## config.mk

```make
export PLATFORM = asap7
export DESIGN_NAME = axi_mst_rd_gen
export DESIGN_NICKNAME = d
export VERILOG_FILES = /design/src/rtl/axi_tb_pkg.sv /design/src/rtl/axi_ostd_fifo.sv /design/src/rtl/axi_mst_rd_gen.sv
export SDC_FILE = /design/constraint.sdc
export NUM_CORES = 1
export LEC_CHECK = 0
export BUFFER_PORTS_ARGS = -buffer_cell BUFx2_ASAP7_75t_R
export CORE_MARGIN = 1
export CORE_UTILIZATION = 58
export CORNER = BC
export CTS_CLUSTER_SIZE = 14
export DETAILED_ROUTE_END_ITERATION = 8
export PLACE_DENSITY = 0.94
export SYNTH_ARGS = -nofsm -noshare
export SYNTH_HDL_FRONTEND = slang
export SYNTH_SLANG_ARGS = --single-unit
```

## constraint.sdc

```tcl
# times in ps, capacitances in fF
create_clock -name aclk -period 330 [get_ports aclk]
set_input_delay 0 -clock aclk [delete_from_list [all_inputs] [get_ports aclk]]
set_output_delay 0 -clock aclk [all_outputs]
set_load 0.5 [all_outputs]
```

## src/rtl/axi_tb_pkg.sv

```systemverilog
// ----------------------------------------------------------------------------
// axi_tb_pkg
// Shared definitions for the AXI read-request generator slice:
//   - AXI response encodings
//   - rd_req_t: one outstanding read burst (beats-1 and ID)
//   - bit indices of the sticky error vector
//   - FSM state type of the AR issue path
// ----------------------------------------------------------------------------
package axi_tb_pkg;

    localparam logic [1:0] AXI_RESP_OKAY   = 2'b00;
    localparam logic [1:0] AXI_RESP_EXOKAY = 2'b01;
    localparam logic [1:0] AXI_RESP_SLVERR = 2'b10;
    localparam logic [1:0] AXI_RESP_DECERR = 2'b11;

    // IDs are stored zero-extended to this width, so any AXI_ID_W up to
    // this value shares one tracking record type.
    localparam int unsigned RD_REQ_ID_W = 16;

    typedef struct packed {
        logic [3:0]             len;
        logic [RD_REQ_ID_W-1:0] id;
    } rd_req_t;

    localparam int unsigned ERR_RESP  = 0;
    localparam int unsigned ERR_ID    = 1;
    localparam int unsigned ERR_UNEXP = 2;
    localparam int unsigned ERR_LAST  = 3;

    typedef enum logic {
        ST_IDLE,
        ST_ADDR
    } mst_state_e;

endpackage

```

## src/rtl/axi_ostd_fifo.sv

```systemverilog
// ----------------------------------------------------------------------------
// axi_ostd_fifo
// In-order tracking FIFO for outstanding read bursts.
// Ports:
//   aclk, aresetn   clock, asynchronous active-low reset
//   push, push_data write one entry (ignored when full unless popping)
//   pop             retire the head entry (ignored when empty)
//   head            oldest entry (valid when !empty)
//   full, empty     occupancy flags
// Same-cycle push and pop are allowed whenever the FIFO is not empty.
// DEPTH must be a power of two, >= 2.
// ----------------------------------------------------------------------------
module axi_ostd_fifo #(
    parameter int unsigned DEPTH = 4,
    parameter type         T     = logic [7:0]
) (
    input  logic aclk,
    input  logic aresetn,
    input  logic push,
    input  T     push_data,
    input  logic pop,
    output T     head,
    output logic full,
    output logic empty
);

    localparam int unsigned PTR_W = $clog2(DEPTH);

    T                 mem [DEPTH];
    logic [PTR_W-1:0] wr_ptr;
    logic [PTR_W-1:0] rd_ptr;
    logic [PTR_W:0]   count;
    logic             do_push;
    logic             do_pop;

    assign full    = (count == (PTR_W+1)'(DEPTH));
    assign empty   = (count == '0);
    assign do_pop  = pop & ~empty;
    assign do_push = push & (~full | do_pop);
    assign head    = mem[rd_ptr];

    always_ff @(posedge aclk) begin
        if (do_push) begin
            mem[wr_ptr] <= push_data;
        end
    end

    // Power-of-two depth lets the pointers wrap naturally.
    always_ff @(posedge aclk or negedge aresetn) begin
        if (!aresetn) begin
            wr_ptr <= '0;
            rd_ptr <= '0;
            count  <= '0;
        end else begin
            if (do_push) wr_ptr <= wr_ptr + 1'b1;
            if (do_pop)  rd_ptr <= rd_ptr + 1'b1;
            case ({do_push, do_pop})
                2'b10:   count <= count + 1'b1;
                2'b01:   count <= count - 1'b1;
                default: count <= count;
            endcase
        end
    end

endmodule

```

## src/rtl/axi_mst_rd_gen.sv

```systemverilog
// ----------------------------------------------------------------------------
// axi_mst_rd_gen
// AXI3-style read-request generator. Converts a command stream into INCR AR
// bursts, consumes R beats, tracks outstanding bursts in order and raises
// sticky error flags.
// Ports:
//   aclk, aresetn                 clock, asynchronous active-low reset
//   in_cmd_*/out_cmd_ready        command stream (addr, len = beats-1, id)
//   out_ar*/in_arready            AR channel
//   in_r*/out_rready              R channel; in_rstall requests back-pressure
//   out_rd_ostd                   bursts accepted on AR but not yet retired
//   out_done_cnt                  retired bursts, wrapping
//   out_err                       sticky: [0] resp!=OKAY, [1] id mismatch,
//                                 [2] beat with nothing outstanding,
//                                 [3] rlast misplaced
// Build option AXI_MST_RLAST_CHK_EN:
//   defined   -> bursts retire on beat count, rlast placement is checked
//   undefined -> bursts retire on the rlast beat, err[3] is tied 0
// ----------------------------------------------------------------------------
module axi_mst_rd_gen
    import axi_tb_pkg::*;
#(
    parameter int unsigned AXI_ADDR_W      = 32,
    parameter int unsigned AXI_ID_W        = 4,
    parameter int unsigned MST_OSTDREQ_NUM = 4,
    parameter int unsigned DONE_CNT_W      = 16
) (
    input  logic                                aclk,
    input  logic                                aresetn,
    input  logic                                in_cmd_valid,
    output logic                                out_cmd_ready,
    input  logic [AXI_ADDR_W-1:0]               in_cmd_addr,
    input  logic [3:0]                          in_cmd_len,
    input  logic [AXI_ID_W-1:0]                 in_cmd_id,
    output logic                                out_arvalid,
    input  logic                                in_arready,
    output logic [AXI_ADDR_W-1:0]               out_araddr,
    output logic [3:0]                          out_arlen,
    output logic [AXI_ID_W-1:0]                 out_arid,
    input  logic                                in_rvalid,
    output logic                                out_rready,
    input  logic [AXI_ID_W-1:0]                 in_rid,
    input  logic [1:0]                          in_rresp,
    input  logic                                in_rlast,
    input  logic                                in_rstall,
    output logic [$clog2(MST_OSTDREQ_NUM):0]    out_rd_ostd,
    output logic [DONE_CNT_W-1:0]               out_done_cnt,
    output logic [3:0]                          out_err
);

    mst_state_e state;
    logic       cmd_hs;
    logic       ar_hs;
    logic       beat;
    logic       head_beat;
    logic       at_last;
    logic       retire;
    logic       last_err;
    logic       fifo_full;
    logic       fifo_empty;
    logic [3:0] beat_cnt;
    rd_req_t    push_req;
    rd_req_t    head_req;
    logic [RD_REQ_ID_W-1:0] rid_ext;

    // FIFO occupancy always equals out_rd_ostd, so its flags stand in for
    // the rd_ostd<N and rd_ostd!=0 tests.
    assign out_cmd_ready = (state == ST_IDLE) & ~fifo_full;
    assign cmd_hs        = in_cmd_valid & out_cmd_ready;
    assign ar_hs         = out_arvalid & in_arready;
    assign beat          = in_rvalid & out_rready;
    assign head_beat     = beat & ~fifo_empty;
    assign rid_ext       = RD_REQ_ID_W'(in_rid);
    assign at_last       = (beat_cnt == head_req.len);

`ifdef AXI_MST_RLAST_CHK_EN
    assign retire   = head_beat & at_last;
    assign last_err = head_beat & (in_rlast != at_last);
`else
    assign retire   = head_beat & in_rlast;
    assign last_err = 1'b0;
`endif

    assign push_req.len = out_arlen;
    assign push_req.id  = RD_REQ_ID_W'(out_arid);

    axi_ostd_fifo #(
        .DEPTH (MST_OSTDREQ_NUM),
        .T     (rd_req_t)
    ) u_ostd_fifo (
        .aclk      (aclk),
        .aresetn   (aresetn),
        .push      (ar_hs),
        .push_data (push_req),
        .pop       (retire),
        .head      (head_req),
        .full      (fifo_full),
        .empty     (fifo_empty)
    );

    // AR issue FSM; AR outputs hold steady while waiting for arready.
    always_ff @(posedge aclk or negedge aresetn) begin
        if (!aresetn) begin
            state       <= ST_IDLE;
            out_arvalid <= 1'b0;
            out_araddr  <= '0;
            out_arlen   <= '0;
            out_arid    <= '0;
        end else begin
            case (state)
                ST_IDLE: begin
                    if (cmd_hs) begin
                        out_araddr  <= in_cmd_addr;
                        out_arlen   <= in_cmd_len;
                        out_arid    <= in_cmd_id;
                        out_arvalid <= 1'b1;
                        state       <= ST_ADDR;
                    end
                end
                ST_ADDR: begin
                    if (in_arready) begin
                        out_arvalid <= 1'b0;
                        state       <= ST_IDLE;
                    end
                end
                default: begin
                    out_arvalid <= 1'b0;
                    state       <= ST_IDLE;
                end
            endcase
        end
    end

    // R tracking: beats with nothing outstanding only raise err[2].
    always_ff @(posedge aclk or negedge aresetn) begin
        if (!aresetn) begin
            out_rready   <= 1'b0;
            out_rd_ostd  <= '0;
            out_done_cnt <= '0;
            out_err      <= '0;
            beat_cnt     <= '0;
        end else begin
            out_rready <= ~in_rstall;

            case ({ar_hs, retire})
                2'b10:   out_rd_ostd <= out_rd_ostd + 1'b1;
                2'b01:   out_rd_ostd <= out_rd_ostd - 1'b1;
                default: out_rd_ostd <= out_rd_ostd;
            endcase

            if (retire) begin
                beat_cnt     <= '0;
                out_done_cnt <= out_done_cnt + 1'b1;
            end else if (head_beat) begin
                beat_cnt <= beat_cnt + 4'd1;
            end

            if (head_beat) begin
                if (in_rresp != AXI_RESP_OKAY) out_err[ERR_RESP] <= 1'b1;
                if (rid_ext != head_req.id)    out_err[ERR_ID]   <= 1'b1;
            end
            if (beat & fifo_empty) out_err[ERR_UNEXP] <= 1'b1;
            if (last_err)          out_err[ERR_LAST]  <= 1'b1;
        end
    end

endmodule

```

==> impl_metrics.env, run 1 <==
export IMPL_status="complete, but fails checks"
export IMPL_violations="negative hold slack"
export IMPL_cp_max_fo=15
export IMPL_drc_errors=0
export IMPL_grt_max_degree=73
export IMPL_powerDensity_nw_per_um2=23200
export IMPL_dpl_hpwl_um=853
export IMPL_skew_ps=5.57
export IMPL_worstReg2RegEnd="out_rd_ostd[2]$_DFFE_PN0P_"
export IMPL_wl_um=1550
export IMPL_worst_setup_path_type="flip-flop to flip-flop"
export IMPL_reg2reg_slack_ps=68
export IMPL_cts_resized=0
export IMPL_drtIter0Drc=137
export IMPL_dieWidth_um=12.1
export IMPL_path_cells="AND3x2, OR4x2, OR2x2, FAx1, OR3x1, OA21x2, XNOR2x2"
export IMPL_grt_pass1_wl_um=2470
export IMPL_die_area_um2=147
export IMPL_power_frac_seq_pct=40.8
export IMPL_fin_crit_ps=262
export IMPL_worstMarginPinSlew_ps=233
export IMPL_core_area_um2=101
export IMPL_num_io_pins=119
export IMPL_slowest_delay_ps=64
export IMPL_diodes=0
export IMPL_clock_latency_ps=51
export IMPL_ant_nets=0
export IMPL_slew_headroom_pct=27.2
export IMPL_root_buffer="BUFx2"
export IMPL_synthSimpleGateAreaFrac_pct=16.5
export IMPL_path_clk_slew_ps=38
export IMPL_period_share_pct=79.4
export IMPL_yosys_warnings=1
export IMPL_cts_max_level=3
export IMPL_cts_sinks=88
export IMPL_cp_arrival_ps=301
export IMPL_swShare_pct=35.3
export IMPL_end_kind="flip-flop"
export IMPL_placed_area_um2=71.9
export IMPL_p_switching_uw=691
export IMPL_die_h_um=12.1
export IMPL_nNetsFinal=801
export IMPL_start_kind="flip-flop"
export IMPL_synth_area_um2=59.7
export IMPL_viasPerCell=6.31
export IMPL_grt_pass1_vias=4986
export IMPL_cts_buffers=9
export IMPL_hold_violations=2
export IMPL_hold_worst_slack_ps=-2.79
export IMPL_synth_seq_cells=88
export IMPL_portBuffers=117
export IMPL_drive_above_1_share_pct=45.3
export IMPL_cts_setup_buffers=0
export IMPL_clock_power_share_pct=13.5
export IMPL_drtPass1Iterations=4
export IMPL_synth_cells=422
export IMPL_wire_per_inst_um=1.87
export IMPL_vias=5212
export IMPL_ys_types=27
export IMPL_syn_avg_cell_area_um2=0.141
export IMPL_ff2ff_path_depth=7
export IMPL_synth_compound_area_share_pct=13.8
export IMPL_syn_to_final_growth_pct=41.5
export IMPL_grtUsageTotal_pct=12.9
export IMPL_cts_tree="built"
export IMPL_setup_tns_ps=0
export IMPL_setup_viol=0
export IMPL_place_gp_congestion=0.573
export IMPL_final_area_um2=84.4
export IMPL_crit_slowest_cell="DFFASRHQNx1"
export IMPL_synth_comb_area_leader="simple AND/OR/NAND/NOR gates"
export IMPL_hp_class="primary input to async pin"
export IMPL_ys_seq_area_share_pct=53.6
export IMPL_required_ps=369
export IMPL_gr_total_overflow=0
export IMPL_rsz0062_at_grt="false"
export IMPL_total_power_mw=1.96
export IMPL_synth_fa_ha_area_share_pct=0.342
export IMPL_instances_no_fill=826
export IMPL_drv_slew=0
export IMPL_place_inst=664
export IMPL_r2r_start="u_ostd_fifo.count[0]$_DFFE_PN0P_"
export IMPL_drv_cap=0
export IMPL_clockBufferDepth=2
export IMPL_synth_xor_area_share_pct=6.26
export IMPL_combPwrFrac_pct=45.7
export IMPL_rows=37
export IMPL_start_util_pct=59.1
export IMPL_ir_drop_uv=9060
export IMPL_fmaxAchievable_mhz=3820
export IMPL_p_leak_nw=42.7
export IMPL_p_int_mw=1.26
export IMPL_cts_hold_buf=138
## metrics by stage
stage	utilization (%)	setup WS, ps	hold WS (ps)
CTS	83.1	70.5	-17.0
global placement	71.3	80.9	5.08
global route	83.7	62.2	0.155
floorplan	-	96.1	-16.9
finish	83.7	68.1	-2.79
detailed placement	71.3	76.3	5.42
## state kept, by name, summed over array words and instances (netlist names), 2 cells and up
signal	cells
out_araddr	32
out_arid	4
out_arlen	4
out_done_cnt	16
out_err	3
out_rd_ostd	3
u_ostd_fifo.count	3
u_ostd_fifo.mem	16
u_ostd_fifo.rd_ptr	2
u_ostd_fifo.wr_ptr	2
## cells by family (layout without fill, tap and decap cells)
family / Yosys count / after routing
AND/OR/NAND/NOR: 111 / 111
buffers and inverters: 111 / 370
flip-flops: 88 / 88
AO/OA/AOI/OAI: 86 / 86
XOR/XNOR: 23 / 23
other: 2 / 73
adder cells (fa/ha/maj): 1 / 1
## layer usage
metal | share of wire [%] | routed length, µm | GRT usage, % | vias to the layer above
M1 | - | - | - | 1886
M2 | 29 | 448 | 26.9 | 2665
M3 | 50 | 774 | 26.1 | 577
M4 | 15 | 237 | 5.24 | 84
M5 | 5.6 | 86 | 5.34 | 0
M6 | 0 | 0 | 0 | 0
M7 | 0 | 0 | 0 | -
## cells in the final DEF (no fill, tap or decap), drive strengths merged, types with 7 or more instances in the layout
master / instances
BUF: 276
INV: 94
DFFASRHQN: 72
TIEHI: 72
AO21: 50
AND3: 46
NAND2: 29
OA21: 22
XNOR2: 22
DFFHQN: 16
OR3: 10
OAI21: 9
NOR2: 7
## critical path, delay by kind of cell, from the launching register on
kind	cells	cell delay [ps]
compound gates	1	16
xor+xnor	1	20
fa+ha+maj	1	24
flops	1	64
simple gates	4	120
## synthesized netlist by cell type, drive strengths merged
cell type	instances	area share, %
AND2	6	0.88
OA211	4	0.78
TIELO	1	0.073
BUF	22	2.8
AND4	1	0.17
OR4	6	1.1
OR2	6	0.88
AO21	50	7.3
OA21	22	3.8
INV	89	6.5
XOR2	1	0.27
FA	1	0.34
OR3	10	1.5
AND3	46	6.8
NAND2	29	4.3
OAI21	9	1.8
XNOR2	22	6.0
DFFASRHQN	72	46
DFFHQN	16	7.8
AOI21	1	0.20
NOR2	7	1.0
TIEHI	1	0.073
## power groups by stage
stage	logic [mW]	clock network [mW]	registers, mW
after floorplan	0.634	0	0.768
after detailed placement	0.799	0	0.803
after global routing	0.931	0.274	0.806
after global placement	0.785	0	0.799
after CTS	0.867	0.260	0.790
final	0.894	0.265	0.798
## cell type report
type	count	area (µm²)
Fill cell	302	16.5
Sequential cell	88	32.0
Tap cell	74	2.16
Tie cell	73	3.19
Inverter	89	3.89
Clock buffer	11	1.33
Multi-Input combinational cell	221	22.0
Clock inverter	5	0.496
Timing Repair Buffer	265	19.3
## worst max path at each step
stage	start	to	slack, ps
finish	u_ostd_fifo.count[0]$_DFFE_PN0P_	out_rd_ostd[2]$_DFFE_PN0P_	68
global route	u_ostd_fifo.count[0]$_DFFE_PN0P_	out_rd_ostd[2]$_DFFE_PN0P_	62
CTS	u_ostd_fifo.count[0]$_DFFE_PN0P_	out_rd_ostd[2]$_DFFE_PN0P_	70
detailed placement	u_ostd_fifo.count[0]$_DFFE_PN0P_	out_rd_ostd[2]$_DFFE_PN0P_	76
global placement	u_ostd_fifo.count[0]$_DFFE_PN0P_	out_rd_ostd[2]$_DFFE_PN0P_	81
floorplan	u_ostd_fifo.count[1]$_DFFE_PN0P_	out_rd_ostd[2]$_DFFE_PN0P_	96
Power figures use the tool's default switching activity.
==> run 2, diff against run 1 <==
ABC_AREA = 1   (was default)
CORE_UTILIZATION = 55   (was 58)
PLACE_DENSITY = 0.89   (was 0.94)
clock period = 270 ps   (was 330 ps; I/O delays follow)
==> impl_metrics.env, run 2 <==
export IMPL_status="completed"
export IMPL_final_area_um2=93.5
export IMPL_wire_per_inst_um=1.82
export IMPL_synth_top_area_share_pct=40.3
export IMPL_die_h_um=13.1
export IMPL_cp_arrival_ps=261
export IMPL_wl_m2_um=488
export IMPL_cts_max_level=3
export IMPL_instances_no_fill=912
export IMPL_placed_area_um2=80.7
export IMPL_wl_m3_um=855
export IMPL_skew_ps=3.18
export IMPL_ys_types=29
export IMPL_final_common_cell="BUFx2"
export IMPL_ant_nets=0
export IMPL_place_inst=751
export IMPL_cts_sinks=88
export IMPL_syn_to_final_growth_pct=37.9
export IMPL_synth_seq_cells=88
export IMPL_hold_violations=0
export IMPL_drtPass1Iterations=4
export IMPL_top_layer="M5"
export IMPL_core_area_um2=120
export IMPL_async_flop_share_pct=81.8
export IMPL_hp_class="primary input to async pin"
export IMPL_num_io_pins=119
export IMPL_synth_top_area_cell="DFFASRHQNx1"
export IMPL_synth_top_cells_by_area="DFFASRHQNx1 (40%), DFFHQNx1 (6.9%), OAI21x1 (6.7%)"
export IMPL_dpl_hpwl_um=980
export IMPL_clock_latency_ps=48
export IMPL_path_clk_slew_ps=20
export IMPL_dr_wl_m4_um=241
export IMPL_cp_top_family="simple AND/OR/NAND/NOR gates"
export IMPL_synth_ff_type="DFFASRHQNx1"
export IMPL_grt_pass1_wl_um=2660
export IMPL_portBuffers=117
export IMPL_gr_total_overflow=0
export IMPL_critPathBufInv=0
export IMPL_required_ps=305
export IMPL_fin_ws_ps=43.6
export IMPL_diodes=0
export IMPL_slowest_delay_ps=61
export IMPL_vias=5703
export IMPL_syn_avg_cell_area_um2=0.136
export IMPL_period_share_pct=83.8
export IMPL_ys_seq_area_share_pct=47.1
export IMPL_grt_max_degree=73
export IMPL_nNetsFinal=881
export IMPL_synth_cells=497
export IMPL_drc_errors=0
export IMPL_wl_um=1660
export IMPL_root_buffer="BUFx4"
export IMPL_synth_most_common_cell="INVx1"
export IMPL_fin_crit_ps=226
export IMPL_grt_pass1_vias=5430
export IMPL_final_cell_mix="BUFx2 (264), INVx1 (97), DFFASRHQNx1 (72), TIEHIx1 (72), AO21x1 (51)"
export IMPL_drtIter0Drc=128
export IMPL_rows=40
export IMPL_cts_setup_buffers=0
export IMPL_p_leak_nw=46.9
export IMPL_synth_area_um2=67.8
export IMPL_ir_drop_uv=14000
export IMPL_end_kind="flip-flop"
export IMPL_dieWidth_um=13.1
export IMPL_viasPerCell=6.25
export IMPL_dpl_worst_slack_ps=46.4
export IMPL_slew_headroom_pct=22.8
export IMPL_start_util_pct=56.7
export IMPL_largest_reg_flops=32
export IMPL_cts_tree="built"
export IMPL_worstMarginPinSlew_ps=247
export IMPL_setup_tns_ps=0
export IMPL_clockBufferDepth=2
export IMPL_synth_common_cells="INVx1 (97), DFFASRHQNx1 (72), AO21x1 (51)"
export IMPL_largest_register="out_araddr"
export IMPL_start_kind="flip-flop"
export IMPL_worst_setup_path_type="flip-flop to flip-flop"
export IMPL_drv_cap=0
export IMPL_reg_top3="out_araddr (32), out_done_cnt (16), u_ostd_fifo.mem (16)"
export IMPL_path_cells="NAND2x2, OAI21x1, NOR2x2, NAND2x2, FAx1, NOR2x1, OA21x2, NOR2x1"
export IMPL_place_gp_congestion=0.544
export IMPL_drv_slew=0
export IMPL_powerDensity_nw_per_um2=28200
export IMPL_crit_slowest_cell="DFFASRHQNx1"
export IMPL_yosys_warnings=1
export IMPL_cp_max_fo=10
export IMPL_die_area_um2=172
export IMPL_rsz0062_at_grt="false"
export IMPL_drive_above_1_share_pct=39.2
export IMPL_grtUsageTotal_pct=12.3
export IMPL_cts_buffers=9
export IMPL_setup_viol=0
export IMPL_fmaxAchievable_mhz=4420
==> run 2: cell count changes in the layout (fill, tap and decap cells not counted), moves of 10 or more <==
cell,before,now
OAI21x1,9,39
NOR2x1,7,44
XNOR2x2,19,1
AOI21x1,1,18
NAND2x1,29,39
OR3x1,10,0
OA21x2,22,6
XOR2x2,1,16
==> run 2: final timing paths <==
kind / from / end / slack, ps / depth (start not counted)
worst max-delay path: u_ostd_fifo.count[1]$_DFFE_PN0P_ / out_rd_ostd[2]$_DFFE_PN0P_ / 44 / 8
worst min-delay path: aresetn / out_araddr[7]$_DFFE_PN0P_ / 2 / 2
worst max register to register: u_ostd_fifo.count[1]$_DFFE_PN0P_ / out_rd_ostd[2]$_DFFE_PN0P_ / 44 / 8
worst min register to register: out_err[2]$_DFFE_PN0P_ / out_err[2]$_DFFE_PN0P_ / 38 / 1
max in group asynchronous: aresetn / out_err[1]$_DFFE_PN0P_ / 214 / 2
min in group aclk: in_rresp[0] / out_err[0]$_DFFE_PN0P_ / 2 / 6
==> run 2: final cells by class <==
class | instances | area [µm²]
multi-input combinational | 285 | 29.5
sequential | 88 | 32.0
inverter | 101 | 4.56
timing repair buffer | 269 | 19.8
clock buffer | 16 | 2.17
tap | 80 | 2.33
tie | 73 | 3.19
fill | 469 | 26.1
==> run 2: cell families (layout without fill, tap and decap cells) <==
group                    count (synthesis)  after routing  share of synthesized area [%]
AO/OA/AOI/OAI                          115            115                           17.5
XOR/XNOR                                17             17                           4.02
adder cells (fa/ha/maj)                  1              1                          0.301
buffers and inverters                  122            386                           9.23
flip-flops                              88             88                           47.1
other                                    2             73                          0.129
AND/OR/NAND/NOR                        152            152                           21.6
==> run 2: timing repair <==
item                                   4_1_cts  5_1_grt
resized for setup                            0        0
endpoints found under the hold margin       53        1
hold buffers                               144        1
setup endpoints to repair                    0        0
==> run 2: metrics by stage <==
stage	hold slack, ps	total power, mW	utilization, %
global placement	5.08	2.14	67.5
global route	1.73	2.72	78.2
floorplan	-16.9	1.89	-
detailed placement	4.92	2.16	67.5
finish	2.05	2.64	78.2
CTS	0.298	2.60	78.1
==> run 2: where the power goes <==
part	total (mW)	leakage (nW)	internal (mW)	switching (mW)
clock	0.369	1.84	0.205	0.164
combinational	1.32	34.3	0.619	0.697
sequential	0.955	10.7	0.789	0.166
total	2.64	46.9	1.61	1.03
==> run 2: layer usage <==
| layer | global-route usage [%] | vias up |
|---|---|---|
| M7 | 0 | - |
| M4 | 5.07 | 80 |
| M6 | 0 | 0 |
| M5 | 4.13 | 0 |
| M2 | 25.5 | 2982 |
| M1 | - | 2126 |
| M3 | 25.8 | 515 |
==> run 3, diff against run 2 <==
CORE_UTILIZATION = 50   (was 55)
PLACE_DENSITY = 0.85   (was 0.89)
clock period = 200 ps   (was 270 ps; I/O delays follow)
==> impl_metrics.env, run 3 (same netlist as run 2, synthesis figures left out) <==
export IMPL_status="completed"
export IMPL_largest_register="out_araddr"
export IMPL_grt_pass1_wl_um=2690
export IMPL_fmaxAchievable_mhz=5110
export IMPL_final_common_cell="BUFx2"
export IMPL_core_area_um2=132
export IMPL_diodes=0
export IMPL_slowest_delay_ps=51
export IMPL_dpl_worst_slack_ps=5.83
export IMPL_root_buffer="BUFx4"
export IMPL_hold_worst_slack_ps=0.0789
export IMPL_finalCoreUtilization_pct=72.3
export IMPL_path_clk_slew_ps=23
export IMPL_hold_violations=0
export IMPL_reg_top3="out_araddr (32), out_done_cnt (16), u_ostd_fifo.mem (16)"
export IMPL_syn_to_final_growth_pct=40.5
export IMPL_p_leak_nw=48.1
export IMPL_rows=42
export IMPL_place_gp_congestion=0.559
export IMPL_powerDensity_nw_per_um2=37300
export IMPL_hp_class="primary input to async pin"
export IMPL_cp_arrival_ps=232
export IMPL_die_h_um=13.6
export IMPL_slew_headroom_pct=73.2
export IMPL_setup_viol=0
export IMPL_fin_crit_ps=196
export IMPL_wl_um=1680
export IMPL_worst_setup_path_type="flip-flop to flip-flop"
export IMPL_ant_nets=0
export IMPL_skew_ps=4.12
export IMPL_final_cell_mix="BUFx2 (273), INVx1 (97), DFFASRHQNx1 (72), TIEHIx1 (72), AO21x1 (51)"
export IMPL_dieWidth_um=13.6
export IMPL_cts_tree="built"
export IMPL_dpl_hpwl_um=994
export IMPL_period_share_pct=97.9
export IMPL_drc_errors=0
export IMPL_drv_cap=0
export IMPL_largest_reg_flops=32
export IMPL_required_ps=237
export IMPL_gr_total_overflow=0
export IMPL_worstMarginPinSlew_ps=85.8
export IMPL_drtIter0Drc=116
export IMPL_fin_ws_ps=4.30
export IMPL_ir_drop_uv=11900
export IMPL_num_io_pins=119
export IMPL_grt_max_degree=49
export IMPL_start_util_pct=51.5
export IMPL_clockBufferDepth=2
export IMPL_vias=5771
export IMPL_drtPass1Iterations=5
export IMPL_crit_slowest_cell="DFFASRHQNx1"
export IMPL_cp_max_fo=41
export IMPL_cts_buffers=9
export IMPL_grtUsageTotal_pct=11.5
export IMPL_die_area_um2=186
export IMPL_cts_max_level=3
export IMPL_grt_pass1_vias=5507
export IMPL_portBuffers=117
export IMPL_drv_slew=0
export IMPL_wire_per_inst_um=1.79
export IMPL_clock_latency_ps=50
export IMPL_end_kind="flip-flop"
export IMPL_fillers=546
export IMPL_rsz0062_at_grt="true"
export IMPL_path_cells="NAND2x2, OA21x2, BUFx10, AND3x1, BUFx2, AO21x1"
export IMPL_drive_above_1_share_pct=40.9
export IMPL_start_kind="flip-flop"
export IMPL_viasPerCell=6.14
export IMPL_cts_sinks=88
export IMPL_nNetsFinal=905
## run 3: changes by cell type in the layout (fill, tap and decap cells not counted)
cell,change
BUFx6f,+1
INVx5,+2
BUFx2,+9
BUFx3,+12
INVx4,+2
BUFx8,-1
INVx3,+1
BUFx10,+1
BUFx12,-3
## run 3: timing repair
item                                   4_1_cts  5_1_grt
cloned                                       0        0
pin swaps                                    0        3
setup endpoints to repair                    1       27
resized for setup                            3        2
hold buffers                               155        0
endpoints found under the hold margin       75        0
setup buffers                                0        3
## run 3: critical path, delay by kind of cell, from the launching register on
| kind | cells | cell delay (ps) |
|---|---|---|
| DFF | 1 | 51 |
| and+or+nand+nor | 2 | 46 |
| AOI/OAI and AO/OA | 2 | 37 |
| buffers and inverters | 2 | 35 |
## run 3: final cells by class
class / count / area, µm² / share of cell area [%]
clock buffer: 11 / 1.22 / 1.29
clock inverter: 5 / 0.452 / 0.475
inverter: 101 / 4.56 / 4.79
multi-input combinational: 285 / 29.5 / 31.0
sequential: 88 / 32.0 / 33.6
tap: 84 / 2.45 / 2.57
tie: 73 / 3.19 / 3.35
timing repair buffer: 293 / 21.9 / 23.0
## run 3: layer usage
metal / GRT usage (%) / wire (µm)
M7: 0 / 0
M6: 0 / 0
M5: 4.16 / 80
M4: 5.03 / 226
M3: 24.0 / 866
M2: 23.2 / 506
## run 3: stage by stage
stage / instances / total power, mW / setup TNS [ps] / area (µm²)
global route: 940 / 3.67 / -0.256 / 95.2
CTS: 937 / 3.47 / 0 / 94.9
detailed placement: 766 / 2.95 / 0 / 81.9
floorplan: 568 / 2.55 / -6.22 / 70.9
global placement: 766 / 2.92 / 0 / 81.9
finish: 940 / 3.56 / 0 / 95.2
## run 3: path summary, 6_finish.rpt
path / start / to / slack (ps) / depth (start not counted)
min in group aclk: in_rid[2] / out_err[1]$_DFFE_PN0P_ / 1 / 7
max in group asynchronous: aresetn / out_done_cnt[6]$_DFFE_PN0P_ / 168 / 5
worst max-delay path: u_ostd_fifo.count[0]$_DFFE_PN0P_ / out_araddr[11]$_DFFE_PN0P_ / 4 / 6
worst min-delay path: aresetn / out_araddr[18]$_DFFE_PN0P_ / 0.08 / 5
worst max register to register: u_ostd_fifo.count[0]$_DFFE_PN0P_ / out_araddr[11]$_DFFE_PN0P_ / 4 / 6
worst min register to register: out_err[1]$_DFFE_PN0P_ / out_err[1]$_DFFE_PN0P_ / 38 / 1
## run 3: power breakdown
part           total (mW)  internal [mW]  switching, mW  leakage [nW]
Combinational        1.90          0.902          0.995          36.0
Sequential           1.25           1.06          0.186          10.7
Clock               0.410          0.165          0.245          1.30
Total                3.56           2.13           1.43          48.1
